This design was run with modified .lib files in place of the original ASAP7 PDK's. Gate delays, capacitances and power were changed (see the excerpt below), so these are not the results of the original ASAP7. The PDK's .lef, .gds and wire RC files are unchanged.

==> config.mk <==
export PLATFORM = asap7
export DESIGN_NAME = bit_permute_sched
export DESIGN_NICKNAME = d
export VERILOG_FILES = /design/src/rtl/bit_permute_sched.sv
export SDC_FILE = /design/constraint.sdc
export NUM_CORES = 1
export LEC_CHECK = 0
export ABC_AREA = 1
export CAP_MARGIN = 5
export CORE_MARGIN = 2.5
export CORE_UTILIZATION = 59
export CORNER = WC
export CTS_BUF_LIST = BUFx8_ASAP7_75t_R
export DETAILED_ROUTE_END_ITERATION = 6
export DONT_BUFFER_PORTS = 1
export PLACE_DENSITY = 0.9
export SYNTH_ARGS = -nofsm -noshare
export SYNTH_HDL_FRONTEND = slang
export SYNTH_SLANG_ARGS = --single-unit
export TNS_END_PERCENT = 1
export WC_NLDM_LIB_FILES = /design/modified/asap7sc7p5t_AO_RVT_SS_nldm_211120.lib /design/modified/asap7sc7p5t_INVBUF_RVT_SS_nldm_220122.lib /design/modified/asap7sc7p5t_OA_RVT_SS_nldm_211120.lib /design/modified/asap7sc7p5t_SIMPLE_RVT_SS_nldm_211120.lib /design/modified/asap7sc7p5t_SEQ_RVT_SS_nldm_220123.lib
==> constraint.sdc <==
# times in ps, capacitances in fF
create_clock -name clk -period 420 [get_ports clk]
set_clock_uncertainty 15 [all_clocks]
set_input_delay 84 -clock clk [delete_from_list [all_inputs] [get_ports clk]]
set_output_delay 84 -clock clk [all_outputs]
set_load 2 [all_outputs]
==> src/rtl/bit_permute_sched.sv <==
// rtl/bit_permute_sched.sv - streaming bit permutation with shadow/active routing tables
// Each output bit copies, inverts, or forces a constant from a selected input bit.
module bit_permute_sched #(
  parameter int WIDTH = 8,
  localparam int SELW = $clog2(WIDTH),
  parameter int CNTW = 16
) (
  input  logic             clk,
  input  logic             rst_n,
  input  logic             in_valid,
  output logic             in_ready,
  input  logic [WIDTH-1:0] in_data,
  output logic             out_valid,
  input  logic             out_ready,
  output logic [WIDTH-1:0] out_data,
  input  logic             cfg_we,
  input  logic [SELW-1:0]  cfg_idx,
  input  logic [1:0]       cfg_mode,
  input  logic [SELW-1:0]  cfg_sel,
  input  logic             cfg_commit,
  output logic             cfg_ready,
  output logic             cfg_busy,
  output logic             cfg_err,
  output logic [CNTW-1:0]  xfer_cnt
);

  typedef enum logic [1:0] {RUN, DRAIN, SWAP} state_t;

  state_t          state;
  logic [1:0]      sh_mode  [WIDTH];
  logic [SELW-1:0] sh_sel   [WIDTH];
  logic [1:0]      act_mode [WIDTH];
  logic [SELW-1:0] act_sel  [WIDTH];
  logic [WIDTH-1:0] perm;
  logic            in_xfer;
  logic            out_xfer;
  logic            cfg_ok;
  logic            cfg_wr;

  always_comb begin
    perm = '0;
    for (int i = 0; i < WIDTH; i++) begin
      case (act_mode[i])
        2'd0:    perm[i] = in_data[act_sel[i]];
        2'd1:    perm[i] = 1'b0;
        2'd2:    perm[i] = 1'b1;
        default: perm[i] = ~in_data[act_sel[i]];
      endcase
    end
  end

  assign in_ready  = (state == RUN) && (!out_valid || out_ready);
  assign in_xfer   = in_valid && in_ready;
  assign out_xfer  = out_valid && out_ready;
  assign cfg_ready = (state != SWAP);
  assign cfg_busy  = (state != RUN);
  // Range checks matter only when WIDTH is not a power of two.
  assign cfg_ok    = (32'(cfg_idx) < 32'(WIDTH)) && (32'(cfg_sel) < 32'(WIDTH));
  assign cfg_wr    = cfg_we && cfg_ready;

  always_ff @(posedge clk or negedge rst_n) begin
    if (!rst_n) begin
      for (int i = 0; i < WIDTH; i++) begin
        sh_mode[i]  <= 2'd0;
        sh_sel[i]   <= SELW'(i);
        act_mode[i] <= 2'd0;
        act_sel[i]  <= SELW'(i);
      end
      state   <= RUN;
      cfg_err <= 1'b0;
    end else begin
      cfg_err <= cfg_wr && !cfg_ok;
      if (cfg_wr && cfg_ok) begin
        sh_mode[cfg_idx] <= cfg_mode;
        sh_sel[cfg_idx]  <= cfg_sel;
      end
      case (state)
        RUN:     if (cfg_commit) state <= DRAIN;
        DRAIN:   if (!out_valid || out_ready) state <= SWAP;
        default: begin
          for (int i = 0; i < WIDTH; i++) begin
            act_mode[i] <= sh_mode[i];
            act_sel[i]  <= sh_sel[i];
          end
          state <= RUN;
        end
      endcase
    end
  end

  always_ff @(posedge clk or negedge rst_n) begin
    if (!rst_n) begin
      out_valid <= 1'b0;
      out_data  <= '0;
      xfer_cnt  <= '0;
    end else begin
      if (in_xfer) begin
        out_valid <= 1'b1;
        out_data  <= perm;
      end else if (out_xfer) begin
        out_valid <= 1'b0;
      end
      if (out_xfer) xfer_cnt <= xfer_cnt + 1'b1;
    end
  end

endmodule

==> asap7_excerpts/config.mk <==
# Excerpt of asap7/config.mk
# A value set with ?= is a default, which the design's own settings replace.
export DONT_USE_CELLS          = *x1p*_ASAP7* *xp*_ASAP7*
export DONT_USE_CELLS          += SDF* ICG*
export IO_PLACER_H             ?= M4
export IO_PLACER_V             ?= M5
export PLACE_DENSITY ?= 0.60
export MIN_ROUTING_LAYER       ?= M2
export MIN_CLK_ROUTING_LAYER   ?= M4
export MAX_ROUTING_LAYER       ?= M7
==> asap7_excerpts/tech.lef <==
# Excerpt of asap7/lef/asap7_tech_1x_201209.lef
LAYER M2
  TYPE ROUTING ;
  DIRECTION HORIZONTAL ;
  WIDTH 0.018 ;
  PITCH 0.045 0.036 ;
END M2
LAYER M3
  TYPE ROUTING ;
  DIRECTION VERTICAL ;
  PITCH 0.036 ;
  WIDTH 0.018 ;
END M3
LAYER M4
  TYPE ROUTING ;
  DIRECTION HORIZONTAL ;
  PITCH 0.048 ;
  WIDTH 0.024 ;
END M4
LAYER M5
  TYPE ROUTING ;
  DIRECTION VERTICAL ;
  PITCH 0.048 ;
  WIDTH 0.024 ;
END M5
LAYER M6
  TYPE ROUTING ;
  DIRECTION HORIZONTAL ;
  PITCH 0.064 ;
  WIDTH 0.032 ;
END M6
LAYER M7
  TYPE ROUTING ;
  DIRECTION VERTICAL ;
  PITCH 0.064 ;
  WIDTH 0.032 ;
  TYPE ROUTING ;
  DIRECTION VERTICAL ;
END M7
# Excerpt of asap7/lef/asap7sc7p5t_28_R_1x_220121a.lef
SITE asap7sc7p5t
  CLASS CORE ;
  SIZE 0.054 BY 0.270 ;
END asap7sc7p5t
==> asap7_excerpts/setRC.tcl <==
# Excerpt of asap7/setRC.tcl
# kohm/um and fF/um, for estimates until the routed wires are extracted.
set_layer_rc -layer M2 -resistance 4.62311E-02 -capacitance 1.84542E-01
set_layer_rc -layer M3 -resistance 3.63251E-02 -capacitance 1.53955E-01
set_layer_rc -layer M4 -resistance 2.03083E-02 -capacitance 1.89434E-01
set_layer_rc -layer M5 -resistance 1.93005E-02 -capacitance 1.71593E-01
set_layer_rc -layer M6 -resistance 1.18619E-02 -capacitance 1.76146E-01
set_layer_rc -layer M7 -resistance 1.25311E-02 -capacitance 1.47030E-01
set_wire_rc -signal -resistance 3.23151E-02 -capacitance 1.73323E-01
set_wire_rc -clock -resistance 5.13971E-02 -capacitance 1.44549E-01
==> asap7_excerpts/modified/cells.lib <==
/* Modified .lib (not the original ASAP7 values) */
/* Excerpt of the modified library that the flow read. It holds, for a selection of cell families,
   the type with the most instances after synthesis (run 1). It also covers part of the worst setup
   path after layout (run 1). Some of that path's arcs have their delay table, with only the index
   points near the path's slews and loads. Further tables are examples, with their first few index
   points only. All files have the units and conditions of the first. Other cells, attributes and
   tables are omitted. */
/* /design/modified/asap7sc7p5t_AO_RVT_SS_nldm_211120.lib (modified) */
library (asap7sc7p5t_AO_RVT_SS_nldm_211120) {
  delay_model : table_lookup;
  capacitive_load_unit (1,ff);
  leakage_power_unit : "1pW";
  time_unit : "1ps";
  voltage_unit : "1V";
  nom_voltage : 0.63;
  lu_table_template (delay_template_7x7_x1) {
    variable_1 : input_net_transition;
    variable_2 : total_output_net_capacitance;
  }
  cell (AO21x1_ASAP7_75t_R) {
    area : 0.08748;
    leakage_power () {
      value : 3031.58;
    }
    pin (Y) {
      direction : output;
      function : "(A1 * A2) + (B)";
      timing () {
        related_pin : "A1";
        timing_sense : positive_unate;
        timing_type : combinational;
        cell_rise (delay_template_7x7_x1) {
          index_1 ("5, 10, 20");
          index_2 ("0.72, 1.44, 2.88");
          values ( \
            "39.7392, 48.1955, 63.7752", \
            "41.7728, 50.2341, 65.8115", \
            "45.706, 54.1121, 69.6947" \
          );
        }
      }
    }
    pin (A1) {
      direction : input;
      capacitance : 0.41675;
    }
    pin (A2) {
      direction : input;
      capacitance : 0.427884;
    }
    pin (B) {
      direction : input;
      capacitance : 0.428604;
    }
  }
}
/* /design/modified/asap7sc7p5t_INVBUF_RVT_SS_nldm_220122.lib (modified) */
library (asap7sc7p5t_INVBUF_RVT_SS_nldm_211120) {
  lu_table_template (delay_template_7x7_x1) {
    variable_1 : input_net_transition;
    variable_2 : total_output_net_capacitance;
  }
  cell (BUFx2_ASAP7_75t_R) {
    area : 0.0729;
    leakage_power () {
      value : 3639.79;
    }
    pin (Y) {
      direction : output;
      function : "A";
    }
    pin (A) {
      direction : input;
      capacitance : 0.481175;
    }
  }
  cell (BUFx3_ASAP7_75t_R) {
    area : 0.08748;
    pin (Y) {
      direction : output;
      function : "A";
      timing () {
        related_pin : "A";
        timing_sense : positive_unate;
        timing_type : combinational;
        cell_fall (delay_template_7x7_x1) {
          index_1 ("20, 40, 80, 160");
          index_2 ("1.44, 2.88");
          values ( \
            "46.0322, 51.2187", \
            "56.67, 61.817", \
            "72.8799, 78.5205", \
            "94.1394, 100.25" \
          );
        }
      }
    }
    pin (A) {
      direction : input;
      capacitance : 0.558322;
    }
  }
  cell (BUFx6f_ASAP7_75t_R) {
    area : 0.1458;
    pin (Y) {
      direction : output;
      function : "A";
      timing () {
        related_pin : "A";
        timing_sense : positive_unate;
        timing_type : combinational;
        cell_rise (delay_template_7x7_x1) {
          index_1 ("20, 40");
          index_2 ("2.88, 5.76, 11.52");
          values ( \
            "39.9182, 45.6651, 55.8605", \
            "49.9993, 55.7097, 66.0519" \
          );
        }
      }
    }
    pin (A) {
      direction : input;
      capacitance : 1.06328;
    }
  }
  cell (INVx1_ASAP7_75t_R) {
    area : 0.04374;
    leakage_power () {
      value : 876.876;
    }
    pin (Y) {
      direction : output;
      function : "!A";
    }
    pin (A) {
      direction : input;
      capacitance : 0.416712;
    }
  }
  cell (INVx4_ASAP7_75t_R) {
    area : 0.08748;
    pin (Y) {
      direction : output;
      function : "!A";
      timing () {
        related_pin : "A";
        timing_sense : negative_unate;
        timing_type : combinational;
        cell_rise (delay_template_7x7_x1) {
          index_1 ("20, 40");
          index_2 ("2.88, 5.76");
          values ( \
            "20.8994, 28.0552", \
            "27.6687, 37.5242" \
          );
        }
      }
    }
    pin (A) {
      direction : input;
      capacitance : 1.56308;
    }
  }
}
/* /design/modified/asap7sc7p5t_OA_RVT_SS_nldm_211120.lib (modified) */
library (asap7sc7p5t_OA_RVT_SS_nldm_211120) {
  lu_table_template (delay_template_7x7_x1) {
    variable_1 : input_net_transition;
    variable_2 : total_output_net_capacitance;
  }
  power_lut_template (power_template_7x7_x1) {
    variable_1 : input_transition_time;
    variable_2 : total_output_net_capacitance;
  }
  cell (OAI21x1_ASAP7_75t_R) {
    area : 0.11664;
    leakage_power () {
      value : 2443.79;
    }
    pin (Y) {
      direction : output;
      function : "(!A1 * !A2) + (!B)";
      timing () {
        related_pin : "A1";
        timing_sense : negative_unate;
        timing_type : combinational;
        cell_rise (delay_template_7x7_x1) {
          index_1 ("5, 10");
          index_2 ("0.72, 1.44");
          values ( \
            "20.2502, 26.5163", \
            "22.1407, 28.377" \
          );
        }
      }
      internal_power () {
        related_pin : "B";
        when : "(!A1 * A2)";
        rise_power (power_template_7x7_x1) {
          index_1 ("5, 10");
          index_2 ("0.72, 1.44, 2.88");
          values ( \
            "0.29936, 0.303106, 0.306392", \
            "0.294039, 0.297776, 0.303076" \
          );
        }
      }
    }
    pin (A1) {
      direction : input;
      capacitance : 1.10022;
    }
    pin (A2) {
      direction : input;
      capacitance : 0.935573;
    }
    pin (B) {
      direction : input;
      capacitance : 1.24929;
    }
  }
}
/* /design/modified/asap7sc7p5t_SIMPLE_RVT_SS_nldm_211120.lib (modified) */
library (asap7sc7p5t_SIMPLE_RVT_SS_nldm_211120) {
  lu_table_template (delay_template_7x7_x1) {
    variable_1 : input_net_transition;
    variable_2 : total_output_net_capacitance;
  }
  power_lut_template (power_template_7x7_x1) {
    variable_1 : input_transition_time;
    variable_2 : total_output_net_capacitance;
  }
  cell (AND2x2_ASAP7_75t_R) {
    area : 0.08748;
    leakage_power () {
      value : 3974.89;
    }
    pin (Y) {
      direction : output;
      function : "(A * B)";
      timing () {
        related_pin : "A";
        timing_sense : positive_unate;
        timing_type : combinational;
        cell_rise (delay_template_7x7_x1) {
          index_1 ("5, 10");
          index_2 ("1.44, 2.88");
          values ( \
            "27.4817, 32.992", \
            "28.8665, 34.3742" \
          );
        }
      }
    }
    pin (A) {
      direction : input;
      capacitance : 0.335622;
    }
    pin (B) {
      direction : input;
      capacitance : 0.367791;
    }
  }
  cell (NAND2x1_ASAP7_75t_R) {
    area : 0.08748;
    leakage_power () {
      value : 1866.42;
    }
    pin (Y) {
      direction : output;
      function : "(!A) + (!B)";
      timing () {
        related_pin : "A";
        timing_sense : negative_unate;
        timing_type : combinational;
        cell_rise (delay_template_7x7_x1) {
          index_1 ("5, 10");
          index_2 ("0.72, 1.44");
          values ( \
            "14.6433, 19.2865", \
            "16.2518, 20.9348" \
          );
        }
      }
      internal_power () {
        related_pin : "B";
        rise_power (power_template_7x7_x1) {
          index_1 ("5, 10, 20");
          index_2 ("0.72, 1.44, 2.88");
          values ( \
            "0.136254, 0.140516, 0.143616", \
            "0.130658, 0.135994, 0.13969", \
            "0.126313, 0.129191, 0.134579" \
          );
        }
      }
    }
    pin (A) {
      direction : input;
      capacitance : 0.675176;
    }
    pin (B) {
      direction : input;
      capacitance : 0.674844;
    }
  }
  cell (NOR2x1_ASAP7_75t_R) {
    area : 0.08748;
    leakage_power () {
      value : 2718.59;
    }
    pin (Y) {
      direction : output;
      function : "(!A * !B)";
      timing () {
        related_pin : "A";
        timing_sense : negative_unate;
        timing_type : combinational;
        cell_rise (delay_template_7x7_x1) {
          index_1 ("5, 10");
          index_2 ("0.72, 1.44");
          values ( \
            "17.9887, 23.9873", \
            "20.0941, 26.1372" \
          );
        }
      }
    }
    pin (A) {
      direction : input;
      capacitance : 0.667546;
    }
    pin (B) {
      direction : input;
      capacitance : 0.678514;
    }
  }
  cell (TIEHIx1_ASAP7_75t_R) {
    area : 0.04374;
    leakage_power () {
      value : 1.97491;
    }
    pin (H) {
      direction : output;
      function : "1";
    }
  }
  cell (XOR2x2_ASAP7_75t_R) {
    area : 0.16038;
    leakage_power () {
      value : 6747.64;
    }
    pin (Y) {
      direction : output;
      function : "(A * !B) + (!A * B)";
      timing () {
        related_pin : "A";
        timing_sense : positive_unate;
        timing_type : combinational;
        when : "!B";
        cell_rise (delay_template_7x7_x1) {
          index_1 ("5, 10, 20");
          index_2 ("1.44, 2.88");
          values ( \
            "28.185, 33.3946", \
            "29.4278, 34.6263", \
            "31.5687, 36.767" \
          );
        }
      }
    }
    pin (A) {
      direction : input;
      capacitance : 0.618496;
    }
    pin (B) {
      direction : input;
      capacitance : 0.657844;
    }
  }
}
/* /design/modified/asap7sc7p5t_SEQ_RVT_SS_nldm_220123.lib (modified) */
library (asap7sc7p5t_SEQ_RVT_SS_nldm_220123) {
  lu_table_template (delay_template_7x7) {
    variable_1 : input_net_transition;
    variable_2 : total_output_net_capacitance;
  }
  power_lut_template (passive_power_template_7x1) {
    variable_1 : input_transition_time;
  }
  cell (DFFASRHQNx1_ASAP7_75t_R) {
    area : 0.37908;
    leakage_power () {
      value : 8369.18;
    }
    pin (QN) {
      direction : output;
      function : "IQN";
      timing () {
        related_pin : "CLK";
        timing_sense : non_unate;
        timing_type : rising_edge;
        cell_fall (delay_template_7x7) {
          index_1 ("20, 40");
          index_2 ("0.72, 1.44, 2.88");
          values ( \
            "121.948, 135.226, 155.395", \
            "131.754, 145.03, 165.213" \
          );
        }
      }
    }
    pin (CLK) {
      direction : input;
      capacitance : 0.303787;
      internal_power () {
        when : "(!D * !RESETN * !SETN * !QN)";
        rise_power (passive_power_template_7x1) {
          index_1 ("5, 10, 20");
          values ( \
            "0.241986, 0.240193, 0.237355" \
          );
        }
      }
    }
    pin (D) {
      direction : input;
      capacitance : 0.369468;
    }
    pin (RESETN) {
      direction : input;
      capacitance : 0.492817;
    }
    pin (SETN) {
      direction : input;
      capacitance : 0.718487;
    }
    ff (IQN,IQNN) {
      clear : "!SETN";
      clocked_on : "CLK";
      next_state : "!D";
      preset : "!RESETN";
    }
  }
}
# results with the modified .lib
# After elaboration in Yosys (flattened, before gate mapping)

Cells that the tools add are included.

Register bits: 107
Input bits: 22
Output and inout bits: 29

Add/subtract/negate cells: 1
Order comparisons: 10
Eq/ne operators: 20
Muxes and demuxes: 35
Bitwise logic cells: 9
Reduce and logical (&&, ||, !) cells: 20

Operator list:

| kind                  | count |
|---|---|
| $lt 3x4->1 const B    | 8 |
| $bmux 1 s3            | 8 |
| $bwmux 24             | 1 |
| $pmux 1 s3            | 8 |
| $eq 2x1->1 const B    | 9 |
| $logic_not 2->1       | 9 |
| $add 16x1->16 const B | 1 |
| $bwmux 16             | 1 |
| $eq 2x2->1 const B    | 8 |
| $mux 1                | 10 |
| $demux 3 s3           | 1 |
| $not 1->1             | 8 |
| $demux 2 s3           | 1 |
| $mux 2                | 3 |
| $ne 2x2->1 const B    | 3 |
| $logic_and 1x1->1     | 5 |
| $ge 4x4->1 const B    | 1 |
| $lt 4x1->1 const B    | 1 |
| $not 3->4             | 1 |
| $pmux 2 s2            | 1 |
| $reduce_bool 2->1     | 2 |
| $mux 3                | 1 |
| $reduce_and 2->1      | 1 |
| $reduce_or 2->1       | 1 |
| other kinds (2)       | 2 |

# Logic depth before layout (Yosys ltp)

Gate-level depths: netlist (run 1).

Word-level depth: 6
Depth in mapped cells: 8
Depth with buffers taken out: 8

# Worst setup path before layout (run 1)

OpenSTA, ideal clock, no wires.

Kind: flip-flop to flip-flop
Start point: reg state[1]
End point: reg sh_mode[15] (netlist bit)
Setup time: 59.8 ps
Arrival time: 402.1 ps
Required time: 345.2 ps
Setup slack: -56.9 ps
Cell stages (with the launch flop): 8
Buffers on the path: 1
Clock period less this slack: 476.9 ps
Path through: DFFASRHQNx1 -> BUFx12f -> INVx11 -> NAND2x2 -> AND2x4 -> NAND2x2 -> NOR2x2 -> OAI21x1

Longest elaborated chain between the ends: 2

RTL lines:

| item                            | RTL line | RTL |
|---|---|---|
| from (decl)                     | 29       | `state_t state;` |
| from (signal assigned)          | 69       | `state <= RUN;` |
| from (signal assigned)          | 78       | `RUN: if (cfg_commit) state <= DRAIN;` |
| from (signal assigned)          | 79       | `DRAIN: if (!out_valid \|\| out_ready) state <= SWAP;` |
| $ne 2x2->1                      | 55       | `assign cfg_ready = (state != SWAP);` |
| via cfg_ready                   | 21       | `output logic cfg_ready,` |
| $logic_and 1x1->1               | 59       | `assign cfg_wr = cfg_we && cfg_ready;` |
| to (signal, indexed assignment) | 74       | `sh_mode[cfg_idx] <= cfg_mode;` |
| to (decl)                       | 30       | `logic [1:0] sh_mode [WIDTH];` |

The timed path passes the listed nets, and every way through them passes these cells.
A chain may end at the register's enable or synchronous reset.

# Final worst setup path (run 1)

Start point: reg out_valid
End point: out out_valid

RTL lines:

| item                   | RTL line | RTL |
|---|---|---|
| from (decl)            | 13       | `output logic out_valid,` |
| from (signal assigned) | 93       | `out_valid <= 1'b0;` |
| from (signal assigned) | 98       | `out_valid <= 1'b1;` |
| from (signal assigned) | 101      | `out_valid <= 1'b0;` |

No word-level cell between the ends.

# Use of the excerpt's cells after synthesis (run 1)

Cells by type:

| cell                          | count | total area (um^2) |
|---|---|---|
| NAND2x1                       | 149   | 13.035 |
| DFFASRHQNx1                   | 107   | 40.562 |
| INVx1                         | 68    | 2.974 |
| NOR2x1                        | 47    | 4.112 |
| BUFx2                         | 44    | 3.208 |
| OAI21x1                       | 40    | 4.666 |
| AO21x1                        | 34    | 2.974 |
| AND2x2                        | 15    | 1.312 |
| XOR2x2                        | 14    | 2.245 |
| BUFx3                         | 3     | 0.262 |
| INVx4                         | 2     | 0.175 |
| TIEHIx1                       | 1     | 0.044 |
| types not in the excerpt (14) | 105   | 15.265 |
| all cells                     | 629   | 90.833 |

# Worst setup path after layout (run 1), arc by arc

Extracted parasitics: loads include the wires, and delays are computed at the effective capacitance, not at the whole load.

Kind: flip-flop to output port
Launch clock arrival: 125.7 ps

Arcs:

| cell        | timing arc | edges        | wire delay to the input (ps) | slew at the input (ps) | fanout | load capacitance (fF) | arc delay (ps) | arrival at the output (ps) |
|---|---|---|---|---|---|---|---|---|
| DFFASRHQNx1 | CLK -> QN  | rise -> fall | 0.0                          | 38.3                   | 2      | 2.35                  | 156.8          | 282.5 |
| BUFx3       | A -> Y     | fall -> fall | 0.3                          | 78.5                   | 2      | 2.66                  | 76.9           | 359.7 |
| INVx4       | A -> Y     | fall -> rise | 0.4                          | 29.5                   | 2      | 3.29                  | 25.1           | 385.3 |
| BUFx6f      | A -> Y     | rise -> rise | 0.6                          | 29.4                   | 1      | 2.65                  | 44.0           | 429.9 |

Arrival time: 430.5 ps
Required time: 321.0 ps
Setup slack: -109.5 ps

# results with the modified .lib
==> run_summary.xml, run 1 <==
<?xml version="1.0" encoding="UTF-8"?>
<metrics>
  <group name="yosys">
    <metric name="netlist_area" unit="µm²">90.8</metric>
    <metric name="synthesis.yosys.warnings" unit="">1</metric>
    <metric name="synth_top_area_cell" unit="">DFFASRHQNx1</metric>
    <metric name="async_flop_share" unit="%">100</metric>
    <metric name="synth_area_leaders" unit="">DFFASRHQNx1 (45%), NAND2x1 (14%), NAND3x1 (11%)</metric>
    <metric name="post-synth-top-area-fraction" unit="%">44.7</metric>
    <metric name="synth_common_cells" unit="">NAND2x1 (149), DFFASRHQNx1 (107), INVx1 (68), NAND3x1 (65), NOR2x1 (47)</metric>
    <metric name="synth-seq-area-share" unit="%">44.7</metric>
    <metric name="synth.most_common_cell" unit="">NAND2x1</metric>
    <metric name="yosys_most_used_dff" unit="">DFFASRHQNx1</metric>
    <metric name="synth_cell_types" unit="">26</metric>
    <metric name="ys_seq_elements" unit="">107</metric>
    <metric name="synthCells" unit="">629</metric>
    <metric name="post_synth.cell_area_avg" unit="µm²">0.144</metric>
  </group>
  <group name="drt">
    <metric name="viasPerCell" unit="">6.67</metric>
    <metric name="drc_errors" unit="">0</metric>
    <metric name="detailroute.via_count" unit="">5699</metric>
    <metric name="detail_route.wirelength.m2" unit="µm">589</metric>
    <metric name="routed-wl-m3" unit="µm">934</metric>
    <metric name="drtIter0Drc" unit="">180</metric>
    <metric name="antenna_violating_nets_post_route" unit="">0</metric>
    <metric name="finalWirelength" unit="µm">1790</metric>
    <metric name="firstDrtPassIters" unit="">4</metric>
    <metric name="dr_wl_m4" unit="µm">202</metric>
    <metric name="wl_per_cell" unit="µm">2.10</metric>
  </group>
  <group name="critical_path">
    <metric name="worst_r2r_endpoint" unit="">sh_sel[15]</metric>
    <metric name="critical-path-top-delay-family" unit="">flip-flops</metric>
    <metric name="worst_r2r_path_depth" unit="">8</metric>
    <metric name="cpPeakStageDelay" unit="ps">157</metric>
    <metric name="crit_path_start" unit="">out_valid</metric>
    <metric name="path_cells" unit="">BUFx3 -&gt; INVx4 -&gt; BUFx6f</metric>
    <metric name="worst_setup_path_end_kind" unit="">primary output</metric>
    <metric name="reg2reg_setup_slack" unit="ps">-64</metric>
    <metric name="critical-path-slowest-cell" unit="">DFFASRHQNx1</metric>
    <metric name="path_buf_inv" unit="">3</metric>
    <metric name="setup.worst_path.class" unit="">flip-flop to primary output</metric>
    <metric name="timing.critical_path.fanout_max" unit="">2</metric>
    <metric name="ff_to_ff_start" unit="">state[1]</metric>
    <metric name="cp.required" unit="ps">321</metric>
    <metric name="worst-endpoint-arrival" unit="ps">430</metric>
    <metric name="worst_setup_path_start_kind" unit="">flip-flop</metric>
  </group>
  <group name="global_routing">
    <metric name="grt_max_degree" unit="">108</metric>
    <metric name="grt_pass1_vias" unit="">5420</metric>
    <metric name="grt_first_pass_wirelength" unit="µm">2780</metric>
    <metric name="gr-total-overflow" unit="">0</metric>
    <metric name="total_global_routing_track_utilization" unit="%">7.14</metric>
  </group>
  <group name="sta">
    <metric name="final_period_minus_worst_setup_slack" unit="ps">529</metric>
    <metric name="post-route-period-util" unit="%">126</metric>
    <metric name="rsz0062_at_grt" unit="">yes</metric>
    <metric name="hold_slack" unit="ps">4.61</metric>
    <metric name="fin_tns_setup" unit="ps">-5788</metric>
    <metric name="timing_worst_slew_pin_value" unit="ps">258</metric>
    <metric name="slew_headroom" unit="%">19.3</metric>
    <metric name="report.final.slew_viol_count" unit="">0</metric>
    <metric name="setup_slack" unit="ps">-109</metric>
    <metric name="fmaxAchievable" unit="MHz">1890</metric>
    <metric name="hold_violations" unit="">0</metric>
    <metric name="setup_violations" unit="">126</metric>
  </group>
  <group name="finish">
    <metric name="sequential_cell_area" unit="µm²">40.6</metric>
    <metric name="num_antenna_cells" unit="">0</metric>
    <metric name="finalInstanceArea" unit="µm²">104</metric>
    <metric name="layout-drive-gt1-share" unit="%">20.3</metric>
    <metric name="fin_nets" unit="">781</metric>
    <metric name="area_delta_synth_final" unit="%">14.9</metric>
    <metric name="multiInputGateArea" unit="µm²">43.3</metric>
    <metric name="fillerInstances" unit="">626</metric>
  </group>
  <group name="die">
    <metric name="num_io_pins" unit="">51</metric>
    <metric name="dieHeight" unit="µm">17.4</metric>
    <metric name="fp-row-count" unit="">45</metric>
    <metric name="fp.coreArea" unit="µm²">150</metric>
    <metric name="design.die.area" unit="µm²">303</metric>
    <metric name="die-width" unit="µm">17.4</metric>
    <metric name="initial_core_util" unit="%">60.5</metric>
  </group>
  <group name="min_path">
    <metric name="hp-class" unit="">input port to asynchronous set/reset pin</metric>
  </group>
  <group name="clocking">
    <metric name="cts-buffers-inserted" unit="">9</metric>
    <metric name="clock_sink_count" unit="">107</metric>
    <metric name="clock_tree.buffer_depth" unit="">2</metric>
    <metric name="clk_pin_slew_worst_paths" unit="ps">38</metric>
    <metric name="ctsHtreeMaxLevel" unit="">3</metric>
    <metric name="tritoncts_clock_tree" unit="">done</metric>
    <metric name="clock_latency_late_sink" unit="ps">126</metric>
    <metric name="root_buffer" unit="">BUFx8</metric>
  </group>
  <group name="power">
    <metric name="p_leak" unit="nW">1690</metric>
    <metric name="vdd_drop_max" unit="V">0.00373</metric>
    <metric name="p_per_area" unit="mW/mm²">10800</metric>
    <metric name="total_power" unit="W">0.00113</metric>
  </group>
  <group name="placed_design">
    <metric name="buffer_ports.inserted" unit="">0</metric>
    <metric name="post_place_cell_area" unit="µm²">97.8</metric>
    <metric name="routability_congestion" unit="">0.564</metric>
    <metric name="hpwlAfterDp" unit="µm">1300</metric>
  </group>
  <group name="outcome">
    <metric name="status" unit="">complete, but fails checks</metric>
    <metric name="failed_checks" unit="">negative setup slack</metric>
  </group>
  <group name="run">
    <metric name="max_cap_viol_count" unit="">0</metric>
  </group>
</metrics>
[worst max path at each step]
stage / to / slack [ps] / cells after the start
floorplan: sh_mode[15] / -57 / 7
global placement: sh_mode[9] / -41 / 7
detailed placement: sh_sel[8] / -50 / 7
CTS: cfg_ready / -96 / 4
global route: out_valid / -124 / 3
finish: out_valid / -109 / 3
[through the flow]
stage          instances  worst slack (ps)  util (%)
6_report             854              -109      69.4
3_3_place_gp         814             -40.6      65.1
5_1_grt              854              -124      69.4
3_5_place_dp         814             -50.4      65.1
4_1_cts              852             -95.9      68.6
2_1_floorplan        735             -56.9         -
[registers in the layout, indices dropped and copies added, names as in the netlist]
register and count:
out_valid 1, act_mode 16, xfer_cnt 16, out_data 8, sh_mode 16, act_sel 24
sh_sel 24, state 2
[per-layer routing]
layer / up-vias / share of wire, % / global-route usage, %
M2: 3189 / 33 / 14.9
M5: 0 / 3.7 / 1.99
M1: 2084 / - / -
M7: - / 0 / 0
M4: 53 / 11 / 2.60
M3: 373 / 52 / 15.1
M6: 0 / 0 / 0
[power by group]
| group | switching (W) | internal [W] |
|---|---|---|
| Sequential | 0.0000701 | 0.000422 |
| Clock | 0.0000633 | 0.0000634 |
| Combinational | 0.000269 | 0.000241 |
[cell type report]
cell class,count,area share [%]
inverter,72,3.70
clock inverter,6,0.643
multi-input combinational,399,41.5
timing repair buffer,62,6.51
tie,108,4.53
tap,90,2.52
clock buffer,10,1.68
sequential,107,38.9
[cells in the final DEF (no fill, tap or decap), drive strengths merged, types with 2 or more instances in the layout]
cell and instances:
NOR2 56, NAND2 152, OAI21 40, BUF 72, AOI21 8, OA21 2
AND3 8, NAND3 65, AO21 34, TIEHI 107, INV 77, DFFASRHQN 107
AND4 3, XOR2 14, AND2 16
[cells by family after synthesis]
family	share of synthesized area, %
XOR/XNOR	2.47
buffers and inverters	7.98
other	0.0963
flip-flops	44.7
AO/OA/AOI/OAI	9.81
AND/OR/NAND/NOR	35.0
[repair_timing]
item / in CTS / in global routing
setup endpoints to repair: 104 / 134
setup buffers: 5 / 1
endpoints found under the hold margin: 157 / 3
hold buffers: 17 / 1
pin swaps: 4 / 4
No activity file was read; power rests on OpenSTA's default activity.
==> run 2: changes to the inputs <==
--- a/config.mk
+++ b/config.mk
@@ -8,12 +8,11 @@
 export ABC_AREA = 1
 export CAP_MARGIN = 5
 export CORE_MARGIN = 2.5
-export CORE_UTILIZATION = 59
+export CORE_UTILIZATION = 58
 export CORNER = WC
-export CTS_BUF_LIST = BUFx8_ASAP7_75t_R
 export DETAILED_ROUTE_END_ITERATION = 6
 export DONT_BUFFER_PORTS = 1
-export PLACE_DENSITY = 0.9
+export PLACE_DENSITY = 0.89
 export SYNTH_ARGS = -nofsm -noshare
 export SYNTH_HDL_FRONTEND = slang
 export SYNTH_SLANG_ARGS = --single-unit
# results with the modified .lib
==> run 2 against run 1 <==
Net effect:
- the run still ends with negative setup slack unresolved
- combinational power is 4.7% lower
- cell count grew 0.70%
- maximum frequency fell by 6.6%
- critical path depth increased by 1
- wire length is 4.5% lower
- flip-flop and latch count did not move
- clock power is 27% lower
- register-to-register slack worse by 19 ps
- cell area down 0.98%
- hold slack improved by 7.2 ps
- critical path type unchanged
==> run_summary.xml, run 2 (synthesis results as in run 1) <==
<?xml version="1.0" encoding="UTF-8"?>
<metrics>
  <group name="placed_design">
    <metric name="hpwlAfterDp" unit="µm">1260</metric>
    <metric name="buffer_ports.inserted" unit="">0</metric>
    <metric name="post-place-cells" unit="">811</metric>
    <metric name="post_place_cell_area" unit="µm²">97.5</metric>
    <metric name="routability_congestion" unit="">0.563</metric>
  </group>
  <group name="critical_path">
    <metric name="worst_r2r_path_depth" unit="">9</metric>
    <metric name="reg2reg_setup_slack" unit="ps">-83</metric>
    <metric name="critical-path-slowest-cell" unit="">DFFASRHQNx1</metric>
    <metric name="worst-endpoint-arrival" unit="ps">468</metric>
    <metric name="cpPeakStageDelay" unit="ps">165</metric>
    <metric name="timing.critical_path.fanout_max" unit="">3</metric>
    <metric name="ff_to_ff_start" unit="">out_valid</metric>
    <metric name="setup.worst_path.class" unit="">flip-flop to primary output</metric>
    <metric name="worst_setup_path_start_kind" unit="">flip-flop</metric>
    <metric name="worst_r2r_endpoint" unit="">xfer_cnt[12]</metric>
    <metric name="worst_setup_path_end_kind" unit="">primary output</metric>
    <metric name="cp.required" unit="ps">321</metric>
    <metric name="path_cells" unit="">AND2x2 -&gt; INVx4 -&gt; NOR2x2 -&gt; BUFx6f</metric>
  </group>
  <group name="power">
    <metric name="p_leak" unit="nW">1630</metric>
    <metric name="p_per_area" unit="mW/mm²">10400</metric>
    <metric name="pwr-share-clk" unit="%">8.7</metric>
    <metric name="share_comb_of_total_power" unit="%">45.5</metric>
    <metric name="vdd_drop_max" unit="V">0.00268</metric>
    <metric name="switching_share" unit="%">36.3</metric>
    <metric name="power.sequential.fraction" unit="%">45.8</metric>
    <metric name="switching_power" unit="W">0.000389</metric>
    <metric name="p_int" unit="W">0.000680</metric>
  </group>
  <group name="die">
    <metric name="initial_core_util" unit="%">59.9</metric>
    <metric name="num_io_pins" unit="">51</metric>
    <metric name="dieHeight" unit="µm">17.5</metric>
    <metric name="die-width" unit="µm">17.5</metric>
    <metric name="fp-row-count" unit="">45</metric>
    <metric name="fp.coreArea" unit="µm²">152</metric>
    <metric name="design.die.area" unit="µm²">307</metric>
  </group>
  <group name="finish">
    <metric name="largest_registers_ranked_by_flip_flop_count" unit="">act_sel x24, sh_sel x24</metric>
    <metric name="area_delta_synth_final" unit="%">13.7</metric>
    <metric name="layout-drive-gt1-share" unit="%">20.6</metric>
    <metric name="fin_util" unit="%">68.2</metric>
    <metric name="fin_nets" unit="">787</metric>
    <metric name="final_common_cell" unit="">NAND2x1</metric>
    <metric name="fillerInstances" unit="">699</metric>
    <metric name="finalInstanceArea" unit="µm²">103</metric>
    <metric name="post_layout_nonfiller_instances" unit="">860</metric>
    <metric name="layout.cells.most_common_list" unit="">NAND2x1 (147), DFFASRHQNx1 (107), TIEHIx1 (107), NAND3x1 (65), INVx1 (46)</metric>
    <metric name="num_antenna_cells" unit="">0</metric>
  </group>
  <group name="min_path">
    <metric name="min_path_cells" unit="">4</metric>
    <metric name="hold_path_startpoint" unit="">cfg_idx[1]</metric>
    <metric name="hp-class" unit="">input port to flip-flop</metric>
    <metric name="worst_hold_path.endpoint" unit="">sh_sel[17]</metric>
  </group>
  <group name="sta">
    <metric name="setup_slack" unit="ps">-147</metric>
    <metric name="setup_violations" unit="">133</metric>
    <metric name="fmaxAchievable" unit="MHz">1760</metric>
    <metric name="fin_tns_setup" unit="ps">-7129</metric>
    <metric name="timing_worst_slew_pin_value" unit="ps">197</metric>
    <metric name="report.final.slew_viol_count" unit="">0</metric>
    <metric name="post-route-period-util" unit="%">135</metric>
    <metric name="hold_slack" unit="ps">11.8</metric>
    <metric name="hold_violations" unit="">0</metric>
    <metric name="final_period_minus_worst_setup_slack" unit="ps">567</metric>
    <metric name="rsz0062_at_grt" unit="">yes</metric>
    <metric name="slew_headroom" unit="%">38.6</metric>
  </group>
  <group name="global_routing">
    <metric name="grt_pass1_vias" unit="">5252</metric>
    <metric name="grt_first_pass_wirelength" unit="µm">2720</metric>
    <metric name="gr-total-overflow" unit="">0</metric>
    <metric name="total_global_routing_track_utilization" unit="%">6.89</metric>
    <metric name="grt_max_degree" unit="">84</metric>
  </group>
  <group name="clocking">
    <metric name="clock_tree.buffer_depth" unit="">2</metric>
    <metric name="clock_latency_late_sink" unit="ps">151</metric>
    <metric name="cts-buffers-inserted" unit="">9</metric>
    <metric name="tritoncts_clock_tree" unit="">done</metric>
    <metric name="ctsHtreeMaxLevel" unit="">3</metric>
    <metric name="clock_sink_count" unit="">107</metric>
    <metric name="clk_pin_slew_worst_paths" unit="ps">57</metric>
    <metric name="root_buffer" unit="">BUFx4</metric>
  </group>
  <group name="drt">
    <metric name="wl_per_cell" unit="µm">1.99</metric>
    <metric name="viasPerCell" unit="">6.58</metric>
    <metric name="finalWirelength" unit="µm">1710</metric>
    <metric name="drc_errors" unit="">0</metric>
    <metric name="drtIter0Drc" unit="">122</metric>
    <metric name="dr_wl_m4" unit="µm">211</metric>
    <metric name="firstDrtPassIters" unit="">6</metric>
    <metric name="detail_route.wirelength.m2" unit="µm">555</metric>
    <metric name="detailroute.via_count" unit="">5658</metric>
    <metric name="routed-wl-m3" unit="µm">891</metric>
    <metric name="antenna_violating_nets_post_route" unit="">0</metric>
  </group>
  <group name="outcome">
    <metric name="failed_checks" unit="">negative setup slack</metric>
    <metric name="status" unit="">complete, but fails checks</metric>
  </group>
  <group name="run">
    <metric name="max_cap_viol_count" unit="">0</metric>
  </group>
</metrics>
==> run 2: cell types whose count changed in the layout (fill, tap and decap cells not counted), moves of 2 or more <==
cell,previous run,this run
BUFx12f,3,1
BUFx8,11,2
BUFx4,0,9
INVx4,7,4
BUFx6f,17,12
INVx1,44,46
BUFx2,16,27
==> run 2: per-stage QoR <==
step | total power, W | setup slack [ps]
6_report | 0.00107 | -147
5_1_grt | 0.00111 | -161
4_1_cts | 0.00107 | -144
3_5_place_dp | 0.000948 | -58.7
3_3_place_gp | 0.000931 | -49.9
2_1_floorplan | 0.000907 | -56.9
==> run 2: critical path, delay by kind of cell, from the launching register on <==
family | cells | cell delay [ps]
buffers and inverters | 2 | 74
DFF | 1 | 165
and+or+nand+nor | 2 | 76
==> run 2: layout make-up <==
| class | count | area [µm²] | area share, % |
|---|---|---|---|
| Multi-Input combinational cell | 399 | 43.3 | 41.9 |
| Sequential cell | 107 | 40.6 | 39.3 |
| Timing Repair Buffer | 68 | 6.63 | 6.42 |
| Tie cell | 108 | 4.72 | 4.57 |
| Inverter | 72 | 3.86 | 3.74 |
| Tap cell | 90 | 2.62 | 2.54 |
| Clock buffer | 10 | 1.01 | 0.974 |
| Clock inverter | 6 | 0.598 | 0.579 |
==> run 2: power groups by stage <==
stage / combinational, W / clock (W) / sequential, W
floorplan: 0.000413 / 0 / 0.000494
global placement: 0.000438 / 0 / 0.000493
detailed placement: 0.000451 / 0 / 0.000496
CTS: 0.000482 / 0.0000940 / 0.000489
global route: 0.000514 / 0.000100 / 0.000497
finish: 0.000487 / 0.0000931 / 0.000491
==> run 2: worst max path at each step <==
stage / from / end / slack (ps) / depth (start not counted)
floorplan: state[1] / sh_mode[15] / -57 / 7
global placement: state[1] / sh_sel[7] / -50 / 7
detailed placement: state[1] / sh_mode[11] / -59 / 7
CTS: state[1] / cfg_ready / -144 / 4
global route: state[1] / in_ready / -161 / 4
finish: state[1] / in_ready / -147 / 4
==> run 2: what timing repair did <==
| item | CTS | global route |
|---|---|---|
| hold buffers | 30 | 0 |
| endpoints found under the setup margin | 125 | 134 |
| setup buffers | 3 | 0 |
| endpoints found under the hold margin | 173 | 0 |
| pin swaps | 3 | 2 |
==> run 2: routing by layer <==
layer  up-vias  share of wire, %  track usage [%]
M1        2096                 -                -
M2        3113                32             15.0
M3         390                52             14.4
M4          59                12             2.05
M5           0               3.1             1.98
M6           0                 0                0
M7           -                 0                0
==> run 3: changes to the inputs <==
--- a/config.mk
+++ b/config.mk
@@ -10,6 +10,7 @@
 export CORE_MARGIN = 2.5
 export CORE_UTILIZATION = 58
 export CORNER = WC
+export CTS_BUF_LIST = BUFx16f_ASAP7_75t_R
 export DETAILED_ROUTE_END_ITERATION = 6
 export DONT_BUFFER_PORTS = 1
 export PLACE_DENSITY = 0.89
==> constraint.sdc (replaced) <==
# times in ps, capacitances in fF
create_clock -name clk -period 420 [get_ports clk]
set_clock_uncertainty 15 [all_clocks]
set_input_delay 105 -clock clk [delete_from_list [all_inputs] [get_ports clk]]
set_output_delay 105 -clock clk [all_outputs]
set_load 2 [all_outputs]
# results with the modified .lib
==> run 3 against run 2 <==
Net effect:
- the flow still finishes with violations (negative setup slack)
- power up 9.2%
- flip-flop and latch count unchanged
- cell count down 2.1%
- sequential power about the same
- setup slack better by 44 ps
- clock-buffer cell count down 1
- critical path depth unchanged
- combinational power up 1%
- critical path type unchanged
==> run_summary.xml, run 3 (synthesis results as in run 1) <==
<?xml version="1.0" encoding="UTF-8"?>
<metrics>
  <group name="outcome">
    <metric name="status" unit="">complete, but fails checks</metric>
    <metric name="failed_checks" unit="">negative setup slack</metric>
  </group>
  <group name="critical_path">
    <metric name="worst_setup_path_end_kind" unit="">primary output</metric>
    <metric name="setup.worst_path.class" unit="">flip-flop to primary output</metric>
    <metric name="critical-path-slowest-cell" unit="">DFFASRHQNx1</metric>
    <metric name="reg2reg_setup_slack" unit="ps">-75</metric>
    <metric name="ff_to_ff_start" unit="">state[1]</metric>
    <metric name="worst_setup_path_start_kind" unit="">flip-flop</metric>
    <metric name="cp.required" unit="ps">300</metric>
    <metric name="worst_r2r_path_depth" unit="">5</metric>
    <metric name="timing.critical_path.fanout_max" unit="">3</metric>
    <metric name="path_cells" unit="">AND2x2 -&gt; INVx4 -&gt; NOR2x2 -&gt; BUFx6f</metric>
    <metric name="worst-endpoint-arrival" unit="ps">403</metric>
    <metric name="cpPeakStageDelay" unit="ps">149</metric>
    <metric name="crit_path_start" unit="">state[1]</metric>
  </group>
  <group name="clocking">
    <metric name="clk_pin_slew_worst_paths" unit="ps">24</metric>
    <metric name="root_buffer" unit="">BUFx16f</metric>
    <metric name="cts-buffers-inserted" unit="">9</metric>
    <metric name="clock_latency_late_sink" unit="ps">106</metric>
    <metric name="tritoncts_clock_tree" unit="">done</metric>
    <metric name="clock_tree.buffer_depth" unit="">2</metric>
    <metric name="ctsHtreeMaxLevel" unit="">3</metric>
    <metric name="clock_sink_count" unit="">107</metric>
  </group>
  <group name="drt">
    <metric name="wl_per_cell" unit="µm">2.00</metric>
    <metric name="finalWirelength" unit="µm">1690</metric>
    <metric name="detailroute.via_count" unit="">5580</metric>
    <metric name="firstDrtPassIters" unit="">6</metric>
    <metric name="drtIter0Drc" unit="">124</metric>
    <metric name="antenna_violating_nets_post_route" unit="">0</metric>
    <metric name="drc_errors" unit="">0</metric>
    <metric name="viasPerCell" unit="">6.63</metric>
  </group>
  <group name="die">
    <metric name="num_io_pins" unit="">51</metric>
    <metric name="design.die.area" unit="µm²">307</metric>
    <metric name="initial_core_util" unit="%">59.9</metric>
    <metric name="fp.coreArea" unit="µm²">152</metric>
    <metric name="die-width" unit="µm">17.5</metric>
    <metric name="dieHeight" unit="µm">17.5</metric>
    <metric name="fp-row-count" unit="">45</metric>
  </group>
  <group name="finish">
    <metric name="fin_nets" unit="">770</metric>
    <metric name="layout.cells.most_common_list" unit="">NAND2x1 (147), DFFASRHQNx1 (107), TIEHIx1 (107), NAND3x1 (63), INVx1 (49)</metric>
    <metric name="area_delta_synth_final" unit="%">15.2</metric>
    <metric name="layout-drive-gt1-share" unit="%">18.6</metric>
    <metric name="final_common_cell" unit="">NAND2x1</metric>
    <metric name="num_antenna_cells" unit="">0</metric>
    <metric name="post_layout_nonfiller_instances" unit="">842</metric>
    <metric name="finalInstanceArea" unit="µm²">105</metric>
    <metric name="largest_registers_ranked_by_flip_flop_count" unit="">act_sel x24, sh_sel x24</metric>
  </group>
  <group name="global_routing">
    <metric name="grt_pass1_vias" unit="">5227</metric>
    <metric name="gr-total-overflow" unit="">0</metric>
    <metric name="total_global_routing_track_utilization" unit="%">6.88</metric>
    <metric name="grt_max_degree" unit="">108</metric>
    <metric name="grt_first_pass_wirelength" unit="µm">2710</metric>
  </group>
  <group name="power">
    <metric name="vdd_drop_max" unit="V">0.00305</metric>
    <metric name="p_per_area" unit="mW/mm²">11200</metric>
    <metric name="p_leak" unit="nW">1710</metric>
  </group>
  <group name="sta">
    <metric name="setup_violations" unit="">116</metric>
    <metric name="hold_slack" unit="ps">14.5</metric>
    <metric name="report.final.slew_viol_count" unit="">0</metric>
    <metric name="rsz0062_at_grt" unit="">yes</metric>
    <metric name="hold_violations" unit="">0</metric>
    <metric name="post-route-period-util" unit="%">125</metric>
    <metric name="final_period_minus_worst_setup_slack" unit="ps">523</metric>
    <metric name="fin_tns_setup" unit="ps">-5377</metric>
    <metric name="timing_worst_slew_pin_value" unit="ps">254</metric>
    <metric name="slew_headroom" unit="%">20.7</metric>
    <metric name="fmaxAchievable" unit="MHz">1910</metric>
    <metric name="setup_slack" unit="ps">-103</metric>
  </group>
  <group name="min_path">
    <metric name="hp-class" unit="">input port to asynchronous set/reset pin</metric>
  </group>
  <group name="run">
    <metric name="max_cap_viol_count" unit="">0</metric>
  </group>
  <group name="placed_design">
    <metric name="hpwlAfterDp" unit="µm">1240</metric>
    <metric name="post-place-cells" unit="">813</metric>
    <metric name="buffer_ports.inserted" unit="">0</metric>
    <metric name="dp_slack" unit="ps">-62.3</metric>
    <metric name="routability_congestion" unit="">0.564</metric>
    <metric name="post_place_cell_area" unit="µm²">98.0</metric>
  </group>
</metrics>
-- run 3: cell count changes in the layout (fill, tap and decap cells not counted), sizes merged --
cell / previous run / this run
BUF: 78 / 60
-- run 3: layout make-up --
class / count / area [µm²]
fillers: 656 / 46.9
flip-flops and latches: 107 / 40.6
well taps: 90 / 2.62
clock buffers: 9 / 2.89
repair buffers: 51 / 5.74
clock inverters: 6 / 0.598
tie cells: 108 / 4.72
inverters: 72 / 3.83
multi-input cells: 399 / 43.7
-- run 3: path summary, 6_finish.rpt --
check,end
worst max-delay path,in_ready
worst min-delay path,out_data[1]
worst max register to register,act_mode[4]
worst min register to register,sh_sel[12]
max in group asynchronous,sh_sel[13]
min in group clk,out_data[1]
-- run 3: repair_timing --
action | 4_1_cts | 5_1_grt
hold endpoints to repair | 152 | 0
pin swaps | 4 | 6
gates cloned | 0 | 0
setup endpoints to repair | 113 | 128
hold buffers | 9 | 0
setup buffers | 4 | 1
-- run 3: critical path, delay by kind of cell, from the launching register on --
family,cells,cell delay (ps)
flops,1,149
simple gates,2,76
buf+inv,2,71
-- run 3: where the power goes --
group	switching (W)	leakage [nW]	internal, W
registers	0.0000690	527	0.000424
logic	0.000262	1050	0.000230
clock network	0.0000709	129	0.000112
total	0.000402	1710	0.000765
-- run 3: stage by stage --
stage	utilization [%]	power [W]
after floorplan	-	0.000907
after global placement	64.7	0.000930
after detailed placement	64.7	0.000945
after CTS	68.7	0.00116
after global routing	69.1	0.00121
final	69.1	0.00117
-- run 3: layer usage --
metal	vias to the layer above	track usage [%]	wire [µm]
M6	0	0	0
M3	399	14.2	866
M1	2059	-	-
M4	43	2.49	217
M7	-	0	0
M5	2	1.70	49
M2	3077	15.0	553
